===== src/rtl/bin_to_ex3_seq.sv =====
// Sequential binary-to-decimal converter (double dabble, one bit per clock)
// with a per-conversion choice of packed BCD or excess-3 output digits.
module bin_to_ex3_seq #(
  parameter int BIN_W  = 8,
  parameter int DIGITS = 3
) (
  input  logic                  clk,
  input  logic                  rst,
  input  logic                  start,
  input  logic [BIN_W-1:0]      bin_in,
  input  logic                  mode_ex3,
  output logic                  busy,
  output logic                  done,
  output logic [4*DIGITS-1:0]   dec_out,
  output logic                  ovf
);

  localparam int DW = 4 * DIGITS;
  localparam int CW = $clog2(BIN_W + 1);
  localparam logic [CW-1:0] LAST_COUNT = CW'(BIN_W);

  typedef enum logic [1:0] {
    IDLE,
    CONV,
    DONE
  } state_e;

  state_e            state_q, state_d;
  logic [BIN_W-1:0]  shift_q, shift_d;
  logic [DW-1:0]     accum_q, accum_d;
  logic [CW-1:0]     count_q, count_d;
  logic              mode_q, mode_d;
  logic              ovfAcc_q, ovfAcc_d;
  logic [DW-1:0]     decOut_q;
  logic              ovfOut_q;

  logic [DW-1:0]       corrected;
  logic [DW+BIN_W-1:0] joined;
  logic [DW-1:0]       ex3Value;

  // Each BCD digit is corrected independently; no carry crosses a digit boundary.
  function automatic logic [DW-1:0] addThreeIfBig(input logic [DW-1:0] value);
    logic [DW-1:0] result;
    result = value;
    for (int i = 0; i < DIGITS; i++) begin
      if (value[4*i +: 4] >= 4'd5) begin
        result[4*i +: 4] = value[4*i +: 4] + 4'd3;
      end
    end
    return result;
  endfunction

  function automatic logic [DW-1:0] toExcess3(input logic [DW-1:0] value);
    logic [DW-1:0] result;
    for (int i = 0; i < DIGITS; i++) begin
      result[4*i +: 4] = value[4*i +: 4] + 4'd3;
    end
    return result;
  endfunction

  always_comb begin
    corrected = addThreeIfBig(accum_q);
    joined    = {corrected, shift_q} << 1;
    ex3Value  = toExcess3(accum_q);
  end

  always_ff @(posedge clk or posedge rst) begin
    if (rst) begin
      state_q <= IDLE;
    end else begin
      state_q <= state_d;
    end
  end

  always_comb begin
    state_d = state_q;
    case (state_q)
      IDLE:    if (start) state_d = CONV;
      CONV:    if (count_q == LAST_COUNT) state_d = DONE;
      DONE:    state_d = IDLE;
      default: state_d = IDLE;
    endcase
  end

  always_comb begin
    busy = (state_q != IDLE);
    done = (state_q == DONE);
  end

  // The extra CONV cycle with count == BIN_W does no shifting; it hands off to DONE.
  always_comb begin
    shift_d  = shift_q;
    accum_d  = accum_q;
    count_d  = count_q;
    mode_d   = mode_q;
    ovfAcc_d = ovfAcc_q;
    case (state_q)
      IDLE: begin
        if (start) begin
          shift_d  = bin_in;
          accum_d  = '0;
          count_d  = '0;
          mode_d   = mode_ex3;
          ovfAcc_d = 1'b0;
        end
      end
      CONV: begin
        if (count_q != LAST_COUNT) begin
          shift_d  = joined[BIN_W-1:0];
          accum_d  = joined[DW+BIN_W-1:BIN_W];
          ovfAcc_d = ovfAcc_q | corrected[DW-1];
          count_d  = count_q + 1'b1;
        end
      end
      default: ;
    endcase
  end

  always_ff @(posedge clk or posedge rst) begin
    if (rst) begin
      shift_q  <= '0;
      accum_q  <= '0;
      count_q  <= '0;
      mode_q   <= 1'b0;
      ovfAcc_q <= 1'b0;
    end else begin
      shift_q  <= shift_d;
      accum_q  <= accum_d;
      count_q  <= count_d;
      mode_q   <= mode_d;
      ovfAcc_q <= ovfAcc_d;
    end
  end

  // Results hold through IDLE and CONV and only change on the DONE entry edge.
  always_ff @(posedge clk or posedge rst) begin
    if (rst) begin
      decOut_q <= '0;
      ovfOut_q <= 1'b0;
    end else if (state_q == CONV && state_d == DONE) begin
      decOut_q <= mode_q ? ex3Value : accum_q;
      ovfOut_q <= ovfAcc_q;
    end
  end

  assign dec_out = decOut_q;
  assign ovf     = ovfOut_q;

endmodule

===== config.mk =====
export PLATFORM = ihp-sg13g2
export DESIGN_NAME = bin_to_ex3_seq
export DESIGN_NICKNAME = d
export VERILOG_FILES = /design/src/rtl/bin_to_ex3_seq.sv
export SDC_FILE = /design/constraint.sdc
export NUM_CORES = 1
export LEC_CHECK = 0
export ABC_CLOCK_PERIOD_IN_PS = 2200
export BUFFER_PORTS_ARGS = -buffer_cell sg13g2_buf_4
export CORE_UTILIZATION = 55
export CTS_CLUSTER_DIAMETER = 120
export DETAILED_ROUTE_END_ITERATION = 8
export PLACE_DENSITY_LB_ADDON = 0.12
export SYNTH_ARGS = -nofsm -noshare
export SYNTH_HDL_FRONTEND = slang
export SYNTH_SLANG_ARGS = --single-unit

===== constraint.sdc =====
create_clock -name clk -period 2.2 [get_ports clk]
set_clock_uncertainty 0.2 [all_clocks]
set_input_delay 0.44 -clock clk [delete_from_list [all_inputs] [get_ports clk]]
set_output_delay 0.44 -clock clk [all_outputs]
set_load 0.005 [all_outputs]

=== Word-level counts from Yosys, hierarchy flattened ===
Index checks and enable logic that the tools add are counted.

* Register bits: 41
* Output and inout port bits: 15
* Word-level logic and storage cells: 48

* $add $sub $neg: 4
* Magnitude comparators: 3
* Equality and inequality tests: 7
* Muxes and demuxes: 19
* Bitwise logic cells: 1
* Reductions and logical operators: 6

{| class="wikitable"
|+ Operators by type and width
! operator !! count
|-
| 2-to-1 mux 12 bit || 3
|-
| case mux 12 bit (2 select lines) || 1
|-
| 2-to-1 mux 4 bit || 5
|-
| 2-to-1 mux 8 bit || 2
|-
| case mux 8 bit (2 select lines) || 1
|-
| adder 4 x 2 -> 4 bit, second input constant || 3
|-
| greater-or-equal comparator 4 x 3 -> 1 bit, second input constant || 3
|-
| case mux 4 bit (2 select lines) || 1
|-
| adder 4 x 1 -> 4 bit, second input constant || 1
|-
| equality test 2 bit, second input constant || 2
|-
| equality test 4 bit, second input constant || 1
|-
| 2-to-1 mux 2 bit || 2
|-
| != test 2 bit, second input constant || 2
|-
| != test 4 bit, second input constant || 1
|-
| case mux 2 bit (2 select lines) || 1
|-
| nonzero test 2 bit || 2
|-
| AND reduction 3 bit || 1
|-
| equality test 2 x 1 -> 1 bit, second input constant || 1
|-
| logical NOT 2 bit || 1
|-
| 2-to-1 mux 1 bit || 2
|-
| case mux 1 bit (2 select lines) || 1
|-
| AND reduction 2 bit || 1
|-
| logical AND 1 bit || 1
|-
| OR 1 bit || 1
|}

=== Depth between registers and ports, before layout ===
Gate-level depths: netlist of run 1.

* Depth in word-level cells: 5
* Mapped depth: 7
* Mapped depth without buffers: 5

=== Worst setup path after synthesis of run 1 ===
Ideal clock, no wire load.

* Path type: in2reg
* Start point: in start
* End point: reg shift_q[1]
* Library setup time: 0.122 ns
* Data arrival time: 0.980 ns
* Data required time: 1.878 ns
* Setup slack: 0.898 ns
* Stages: 7
* Cell sequence: inv_1 > or2_1 > buf_4 > and2_1 > buf_4 > inv_8 > mux2_1

* Cells in the longest elaborated chain, start to end: 2

{| class="wikitable"
|+ Ends and longest elaborated chain
! element !! RTL line !! text
|-
| from (decl) || 9 || <nowiki>input logic start,</nowiki>
|-
| != test 2 bit (no line) || - ||
|-
| AND reduction 3 bit (no line) || - ||
|-
| to (signal assigned) || 127 || <nowiki>shift_q <= shift_d;</nowiki>
|-
| to (decl) || 29 || <nowiki>logic [BIN_W-1:0] shift_q, shift_d;</nowiki>
|}

No other way between the ends.
A chain may end at the register's enable or synchronous reset.

=== Final worst setup path of run 1 ===
* Start point: reg count_q[1]
* End point: reg shift_q[2]

* Cells in the longest elaborated chain, start to end: 3

{| class="wikitable"
|+ Ends and longest elaborated chain
! element !! RTL line !! text
|-
| from (decl) || 31 || <nowiki>logic [CW-1:0] count_q, count_d;</nowiki>
|-
| from (signal assigned) || 129 || <nowiki>count_q <= count_d;</nowiki>
|-
| != test 4 bit || 108 || <nowiki>if (count_q != LAST_COUNT) begin</nowiki>
|-
| != test 2 bit (no line) || - ||
|-
| AND reduction 3 bit (no line) || - ||
|}

No other way between the ends.

==> results_dict.tcl, run 1 <==
set metrics [dict create \
    worstMarginPinSlew_ns 0.262 \
    initial_core_util_pct 57.6 \
    reg2reg_setup_slack_ns 0.68 \
    cp-start-kind "register" \
    area_delta_synth_final_pct 14.3 \
    synthFlopType "dfrbpq_1" \
    holdPathStages 2 \
    die_h_um 118 \
    cp_cell_sequence "nor2_1 -> a21o_1 -> and2_1 -> inv_8 -> buf_1 -> mux2_1" \
    cp.required_ns 2.10 \
    tns_ns 0 \
    portBuffers 26 \
    grt_pass1_wl_mm 9.48 \
    coreArea_um2 6520 \
    synthCells 207 \
    yosys_warnings 1 \
    drt-wirelength-per-cell_um 22.4 \
    dr.pass1.iters 4 \
    power_switching_mw 0.783 \
    crit_type "reg2reg" \
    clkPwrFrac_pct 11.3 \
    swShare_pct 26.8 \
    num_vias 1505 \
    outcome "finished clean" \
    taps 0 \
    via_per_inst 5.90 \
    synthesis.area_um2 3760 \
    p_per_area_nw_per_um2 680 \
    drtIter0Drc 67 \
    dp_slack_ns 0.507 \
    hold_violations 0 \
    htree_levels 3 \
    synth_seq_cells 41 \
    clock-sinks 41 \
    drc 0 \
    rsz0062_at_grt "false" \
    power_mw 2.92 \
    synth_nets 219 \
    yosys-top-cells-area "dfrbpq_1 53%, mux2_1 8.2%, o21ai_1 7.0%, xnor2_1 5.8%, nand3_1 3.1%" \
    avgSynthCellArea_um2 18.1 \
    timing.max_cap.violations 0 \
    fp.dieW_um 118 \
    cts_setup_buffers 0 \
    worstPathArrival_ns 1.43 \
    track_usage_pct 6.05 \
    cts_tree "built" \
    worst_slack_ns 0.677 \
    synth_cell_types 25 \
    row_count 21 \
    grt_max_degree 9 \
    num-fill-cells 338 \
    end_kind "register" \
    combPwrFrac_pct 33.6 \
    ctsResizeCount 0 \
    cts-root-buf "buf_4" \
    routed-wl-metal3_mm 2.50 \
    grt_pass1_vias 1547 \
    wl_metal2_mm 3.15 \
    seqPwrFrac_pct 55.1 \
    r2r_end "shift_q[2]" \
    leakagePower_nw 163 \
    n_antenna_cell 0 \
    ys_seq_area_share_pct 53.5 \
    wl_metal4_um 77 \
    ctsHoldBuffers 0 \
    setup_viol 0 \
    clock_path_buffers 2 \
    synth_top_area_share_pct 53.5 \
    drtAntennaViolNets 0 \
    hpwl_mm 4.44 \
    p_int_mw 2.14 \
    clkTransAtPathRegs_ns 0.04 \
    r2r_cells 6 \
    cts_buffers 9 \
    yosysMostFrequentCell "dfrbpq_1" \
    fanout_violations 0 \
    post-route-min-period_ns 1.52 \
    min-delay-start "dec_out[0]" \
    ios 27 \
    finalWeightedCongestion 0.457 \
    slowest_delay_ns 0.25 \
    max_clock_freq_mhz 657 \
    min_period_over_period_pct 69.2 \
    hp-class "reg2reg" \
    grt-ovfl-total 0 \
    ys_top_cells_by_count "41 x dfrbpq_1, 29 x o21ai_1, 17 x mux2_1" \
    r2r-start "count_q[1]" \
    fin_nets 262 \
    grt_antenna_before_repair 0 \
    slew_headroom_pct 89.6 \
    min_to "dec_out[0]" \
    path_max_fanout 8 \
    max-vdd-ir-drop_mv 3.50 \
    wirelength_mm 5.72 \
    die_area_um2 13800 \
    yosysTopAreaCell "dfrbpq_1" \
    slew_viol_final 0 \
    slowest_stage "and2_1" \
    clk_latency_ns 0.22 \
    drive_gt1_share_pct 14.9 \
]
[area by class of cell]
| cell class | instances | area [µm²] | share of cell area [%] |
|---|---|---|---|
| repair buffers | 45 | 515 | 12.0 |
| multi-input cells | 142 | 1530 | 35.6 |
| inverters | 11 | 72.6 | 1.69 |
| flip-flops and latches | 41 | 2010 | 46.8 |
| clock inverters | 7 | 38.1 | 0.887 |
| clock buffers | 9 | 131 | 3.04 |
[logic make-up (layout without fill, tap and decap cells)]
| logic type | after synthesis | count (layout) | synth area share [%] |
|---|---|---|---|
| xor gates and xnor gates | 16 | 16 | 6.18 |
| buffers and inverters | 24 | 72 | 5.80 |
| muxes | 17 | 17 | 8.21 |
| DFF | 41 | 41 | 53.5 |
| and+or+nand+nor | 63 | 63 | 14.3 |
| AOI/OAI and AO/OA | 46 | 46 | 12.0 |
[power by group through the flow]
stage	sequential [mW]	clock [mW]	combinational [mW]
after detailed placement	1.62	0	0.995
after global placement	1.61	0	0.952
final	1.61	0.330	0.983
after floorplan	1.57	0	0.763
after global routing	1.64	0.373	1.09
after CTS	1.61	0.337	0.995
[how the worst max path moves through the flow]
| stage | from | to | slack (ns) |
|---|---|---|---|
| after floorplan | rst | accum_q[0] | 0.64 |
| after global placement | start | shift_q[1] | 0.55 |
| after detailed placement | start | shift_q[4] | 0.51 |
| after CTS | count_q[1] | shift_q[2] | 0.67 |
| after global routing | state_q[0] | dec_out[2] | 0.58 |
| final | count_q[1] | shift_q[2] | 0.68 |
[critical path, delay by kind of cell, from the launching register on]
kind | cells | cell delay [ns]
AOI/OAI and AO/OA | 1 | 0.23
buffers and inverters | 2 | 0.21
DFF | 1 | 0.22
muxes | 1 | 0.17
and+or+nand+nor | 2 | 0.37
[state kept, by name (all words and copies together) (netlist names)]
signal / flops
count_q: 4
mode_q: 1
ovf: 1
ovfAcc_q: 1
accum_q: 12
state_q: 2
shift_q: 8
dec_out: 12
[placed cells by master, fill, tap and decap left out, types with 12 or more instances in the layout]
| master | instances |
|---|---|
| o21ai_1 | 29 |
| nand3_1 | 13 |
| buf_4 | 35 |
| mux2_1 | 17 |
| inv_1 | 17 |
| xnor2_1 | 15 |
| dfrbpq_1 | 41 |
| buf_1 | 19 |
| nand2_1 | 16 |
| nor2_1 | 12 |
[routing by layer]
layer	global-route usage, %	up-vias	share of wire (%)
Metal1	-	819	-
Metal2	15.3	663	55
Metal3	9.60	23	44
Metal4	0	0	1.3
Metal5	0	-	0
[per-stage QoR]
| step | cells | cell area [µm²] | utilization, % | hold slack, ns |
|---|---|---|---|---|
| floorplan | 207 | 3760 | - | 0.0621 |
| global placement | 239 | 4130 | 63.3 | 0.0756 |
| detailed placement | 239 | 4130 | 63.3 | 0.0768 |
| CTS | 255 | 4290 | 65.9 | 0.0933 |
| global route | 255 | 4290 | 65.9 | 0.105 |
| finish | 255 | 4290 | 65.9 | 0.0911 |
Note: power is estimated with default switching activity, not from simulation.
==> run 2, diff against run 1 <==
--- a/config.mk
+++ b/config.mk
@@ -5,7 +5,7 @@
 export SDC_FILE = /design/constraint.sdc
 export NUM_CORES = 1
 export LEC_CHECK = 0
-export ABC_CLOCK_PERIOD_IN_PS = 2200
+export ABC_CLOCK_PERIOD_IN_PS = 1570
 export BUFFER_PORTS_ARGS = -buffer_cell sg13g2_buf_4
 export CORE_UTILIZATION = 55
 export CTS_CLUSTER_DIAMETER = 120
==> constraint.sdc (replaced) <==
create_clock -name clk -period 1.57 [get_ports clk]
set_clock_uncertainty 0.2 [all_clocks]
set_input_delay 0.314 -clock clk [delete_from_list [all_inputs] [get_ports clk]]
set_output_delay 0.314 -clock clk [all_outputs]
set_load 0.005 [all_outputs]
==> run 2 against run 1 <==
Against the previous run: utilization increased by 0.70 points; power grew 41%; clock-buffer cell count unchanged; critical path type unchanged; clock power up 41%; largest cell class unchanged; flip-flop and latch count is the same; worst setup slack got worse by 0.46 ns; via count grew 3.0%; highest routed layer unchanged; global-route usage rose by 0.32 points; design area up 1.1%; die area did not move; non-clock buffer count increased by 6.
==> results_dict.tcl, run 2 (synthesis results as in run 1) <==
set metrics [dict create \
    grt_pass1_vias 1559 \
    post-route-min-period_ns 1.35 \
    utilization_pct 66.6 \
    drtIter0Drc 109 \
    path_max_fanout 5 \
    final_cell_mix "41 x dfrbpq_1, 35 x buf_4, 29 x o21ai_1" \
    max_clock_freq_mhz 739 \
    tns_ns 0 \
    drc 0 \
    crit_type "reg2reg" \
    die_area_um2 13800 \
    coreArea_um2 6520 \
    slew_headroom_pct 91.1 \
    clock-sinks 41 \
    rsz0062_at_grt "false" \
    power_mw 4.11 \
    row_count 21 \
    cp.required_ns 1.48 \
    area_delta_synth_final_pct 15.6 \
    fanout_violations 0 \
    p_per_area_nw_per_um2 947 \
    track_usage_pct 6.37 \
    seqPwrFrac_pct 55.1 \
    cts_tree "built" \
    hp-class "in2reg" \
    hold_violations 0 \
    ctsHoldBuffers 0 \
    outcome "finished clean" \
    die_h_um 118 \
    hpwl_mm 4.48 \
    initial_core_util_pct 57.6 \
    num_vias 1550 \
    leakagePower_nw 160 \
    grt_pass1_wl_mm 9.67 \
    cts-root-buf "buf_4" \
    grt_antenna_before_repair 0 \
    worstPathArrival_ns 1.26 \
    n_antenna_cell 0 \
    end_kind "register" \
    final_common_cell "dfrbpq_1" \
    slew_viol_final 0 \
    cts_setup_buffers 0 \
    clock_path_buffers 2 \
    cts_buffers 9 \
    via_per_inst 5.94 \
    swShare_pct 26.7 \
    clkPwrFrac_pct 11.3 \
    clkTransAtPathRegs_ns 0.04 \
    power_switching_mw 1.10 \
    taps 0 \
    finalWeightedCongestion 0.458 \
    portBuffers 26 \
    drive_gt1_share_pct 14.9 \
    clk_latency_ns 0.22 \
    grt_max_degree 9 \
    htree_levels 3 \
    cp-start-kind "register" \
    combPwrFrac_pct 33.6 \
    fin_nets 268 \
    fp.dieW_um 118 \
    p_int_mw 3.01 \
    dr.pass1.iters 6 \
    wirelength_mm 5.77 \
    ctsResizeCount 0 \
    drt-wirelength-per-cell_um 22.1 \
    timing.max_cap.violations 0 \
    min_period_over_period_pct 86.1 \
    setup_viol 0 \
    max-vdd-ir-drop_mv 7.49 \
    drtAntennaViolNets 0 \
    grt-ovfl-total 0 \
    ios 27 \
    worstMarginPinSlew_ns 0.223 \
]
run 2: area by class of cell:
| cell class | instances | area, µm² |
|---|---|---|
| clock inverter | 7 | 38.1 |
| timing repair buffer | 51 | 561 |
| fill | 336 | 2180 |
| sequential | 41 | 2010 |
| multi-input combinational | 142 | 1530 |
| clock buffer | 9 | 131 |
| inverter | 11 | 72.6 |
run 2: layer usage:
| metal | routed length (µm) | global-route usage [%] |
|---|---|---|
| Metal5 | 0 | 0 |
| Metal4 | 149 | 0 |
| Metal3 | 2390 | 9.14 |
| Metal2 | 3230 | 17.4 |
run 2: power groups by stage:
stage          registers, mW  logic, mW  clock network, mW
4_1_cts                 2.27       1.40              0.479
6_report                2.26       1.38              0.464
2_1_floorplan           2.20       1.07                  0
3_3_place_gp            2.27       1.35                  0
3_5_place_dp            2.28       1.39                  0
5_1_grt                 2.31       1.55              0.521
run 2: critical path, stage by stage (launching register included):
cell	delay, ns
dfrbpq_1	0.22
nor2_1	0.12
a21o_1	0.19
and2_1	0.18
buf_1	0.19
a21o_1	0.14
run 2: worst paths after layout:
| check | start | to | slack [ns] | cells after the start |
|---|---|---|---|---|
| setup / recovery | count_q[1] | accum_q[3] | 0.22 | 5 |
| hold / removal | bin_in[0] | shift_q[0] | 0.08 | 3 |
| setup reg to reg | count_q[1] | accum_q[3] | 0.22 | 5 |
| hold reg to reg | dec_out[0] | dec_out[0] | 0.09 | 2 |
| max in group asynchronous | rst | count_q[1] | 0.64 | 4 |
| min in group asynchronous | rst | accum_q[0] | 0.19 | 2 |
run 2: through the flow:
step                hold WS (ns)  area (µm²)  setup slack, ns  instances
global placement          0.0745        4170            0.257        245
global route              0.0578        4340            0.121        261
detailed placement        0.0779        4170            0.233        245
floorplan                 0.0621        3760            0.134        207
finish                    0.0777        4340            0.217        261
CTS                       0.0727        4340            0.215        261
==> run 3, diff against run 2 <==
--- a/config.mk
+++ b/config.mk
@@ -5,9 +5,9 @@
 export SDC_FILE = /design/constraint.sdc
 export NUM_CORES = 1
 export LEC_CHECK = 0
-export ABC_CLOCK_PERIOD_IN_PS = 1570
+export ABC_CLOCK_PERIOD_IN_PS = 1150
 export BUFFER_PORTS_ARGS = -buffer_cell sg13g2_buf_4
-export CORE_UTILIZATION = 55
+export CORE_UTILIZATION = 52
 export CTS_CLUSTER_DIAMETER = 120
 export DETAILED_ROUTE_END_ITERATION = 8
 export PLACE_DENSITY_LB_ADDON = 0.12
==> constraint.sdc (replaced) <==
create_clock -name clk -period 1.15 [get_ports clk]
set_clock_uncertainty 0.2 [all_clocks]
set_input_delay 0.23 -clock clk [delete_from_list [all_inputs] [get_ports clk]]
set_output_delay 0.23 -clock clk [all_outputs]
set_load 0.005 [all_outputs]
==> run 3 against run 2 <==
Against the previous run: fmax is 19% higher; register-to-register slack worse by 0.21 ns; utilization is 0.31 points higher; design area is 8.3% higher; non-clock buffer count is 14 higher; flip-flop and latch count stayed put; first-iteration DRC count is 26% lower; global-route usage hardly changed.
==> results_dict.tcl, run 3 (synthesis results as in run 1) <==
set metrics [dict create \
    outcome "finished clean" \
    slew_viol_final 0 \
    clk_latency_ns 0.23 \
    grt_pass1_vias 1748 \
    die_area_um2 14400 \
    hold_violations 0 \
    hp-class "in2async" \
    path_max_fanout 4 \
    num_vias 1671 \
    utilization_pct 66.9 \
    fp.dieW_um 120 \
    reg2reg_setup_slack_ns 0.009 \
    fanout_violations 0 \
    worstMarginPinSlew_ns 0.225 \
    max_clock_freq_mhz 876 \
    final_cells 275 \
    ios 27 \
    p_per_area_nw_per_um2 1280 \
    clock-sinks 41 \
    p_int_mw 4.41 \
    timing.max_cap.violations 0 \
    drive_gt1_share_pct 23.3 \
    dp_cells 255 \
    crit_type "reg2reg" \
    grt-ovfl-total 0 \
    grt_antenna_before_repair 0 \
    min_period_over_period_pct 99.2 \
    clkPwrFrac_pct 10.8 \
    rsz0062_at_grt "true" \
    cts-root-buf "buf_4" \
    drt-wirelength-per-cell_um 22.7 \
    area_delta_synth_final_pct 25.2 \
    final_common_cell "buf_4" \
    seqPwrFrac_pct 51.2 \
    taps 0 \
    hold_slack_ns 0.0483 \
    swShare_pct 26.6 \
    drtIter0Drc 81 \
    combPwrFrac_pct 38.0 \
    setup_viol 0 \
    wirelength_mm 6.26 \
    clkTransAtPathRegs_ns 0.05 \
    grt_max_degree 9 \
    leakagePower_nw 179 \
    post-route-min-period_ns 1.14 \
    htree_levels 3 \
    clock_path_buffers 2 \
    dr.pass1.iters 4 \
    power_switching_mw 1.60 \
    drc 0 \
    slew_headroom_pct 91.0 \
    hpwl_mm 4.68 \
    row_count 22 \
    cp-start-kind "register" \
    end_kind "register" \
    via_per_inst 6.08 \
    cts_buffers 9 \
    die_h_um 120 \
    final_cell_mix "40 x buf_4, 39 x dfrbpq_1, 29 x o21ai_1" \
    drtAntennaViolNets 0 \
    max-vdd-ir-drop_mv 7.28 \
    track_usage_pct 6.41 \
    portBuffers 26 \
    cts_tree "built" \
    finalWeightedCongestion 0.474 \
    worstPathArrival_ns 1.06 \
    cp.required_ns 1.07 \
    fin_nets 282 \
    initial_core_util_pct 53.5 \
    n_antenna_cell 0 \
    grt_pass1_wl_mm 10.2 \
    coreArea_um2 7030 \
]
[run 3: cell count changes in the layout (fill, tap and decap cells not counted), moves of 2 or more]
cell,before,now
buf_1,24,16
dlygate4sd3_1,0,2
buf_4,35,40
dfrbpq_1,41,39
buf_8,0,9
dfrbpq_2,0,2
buf_2,1,6
[run 3: path summary, 6_finish.rpt]
kind	to	startpoint	cells after the start
setup / recovery	shift_q[1]	state_q[1]	6
hold / removal	count_q[0]	rst	2
setup reg to reg	shift_q[1]	state_q[1]	6
hold reg to reg	dec_out[2]	dec_out[2]	2
max in group asynchronous	dec_out[7]	rst	3
min in group clk	shift_q[6]	bin_in[6]	3
[run 3: cell type report]
| cell class | instances | area [µm²] |
|---|---|---|
| fillers | 339 | 2320 |
| flip-flops and latches | 41 | 2010 |
| multi-input cells | 142 | 1530 |
| repair buffers | 65 | 911 |
| clock buffers | 9 | 131 |
| inverters | 11 | 74.4 |
| clock inverters | 7 | 38.1 |
[run 3: worst max-delay path: stages (launching register included)]
cell and delay [ns]:
dfrbpq_2 0.20, nand2b_1 0.11, a21o_1 0.13, and2_2 0.13, inv_8 0.04, buf_8 0.07
mux2_1 0.15
[run 3: routing by layer]
metal	share of wire, %	GRT usage [%]	wire length [µm]	up-vias
Metal4	3.4	0.0666	213	0
Metal1	-	-	-	863
Metal2	54	17.1	3390	766
Metal3	42	9.44	2660	42
Metal5	0	0	0	-
[run 3: per-stage QoR]
stage	cell area [µm²]	power, mW	TNS (ns)	setup WS (ns)
floorplan	3770	4.49	-0.00333	-0.000476
global placement	4370	5.15	0	0.000137
finish	4700	6.01	0	0.00893
CTS	4580	5.93	0	0.00916
detailed placement	4370	5.26	-0.112	-0.0241
global route	4700	6.37	-1.05	-0.0752
[run 3: power by group through the flow]
stage	clock [mW]	combinational (mW)	sequential, mW
after global placement	0	2.08	3.07
after floorplan	0	1.48	3.01
final	0.649	2.28	3.08
after detailed placement	0	2.16	3.10
after CTS	0.664	2.18	3.08
after global routing	0.718	2.51	3.14
[run 3: timing repair]
action,4_1_cts,5_1_grt
endpoints found under the hold margin,2,0
setup buffers,0,2
setup endpoints to repair,12,34
hold buffers,2,0
pin swaps,0,8
resized for setup,2,18
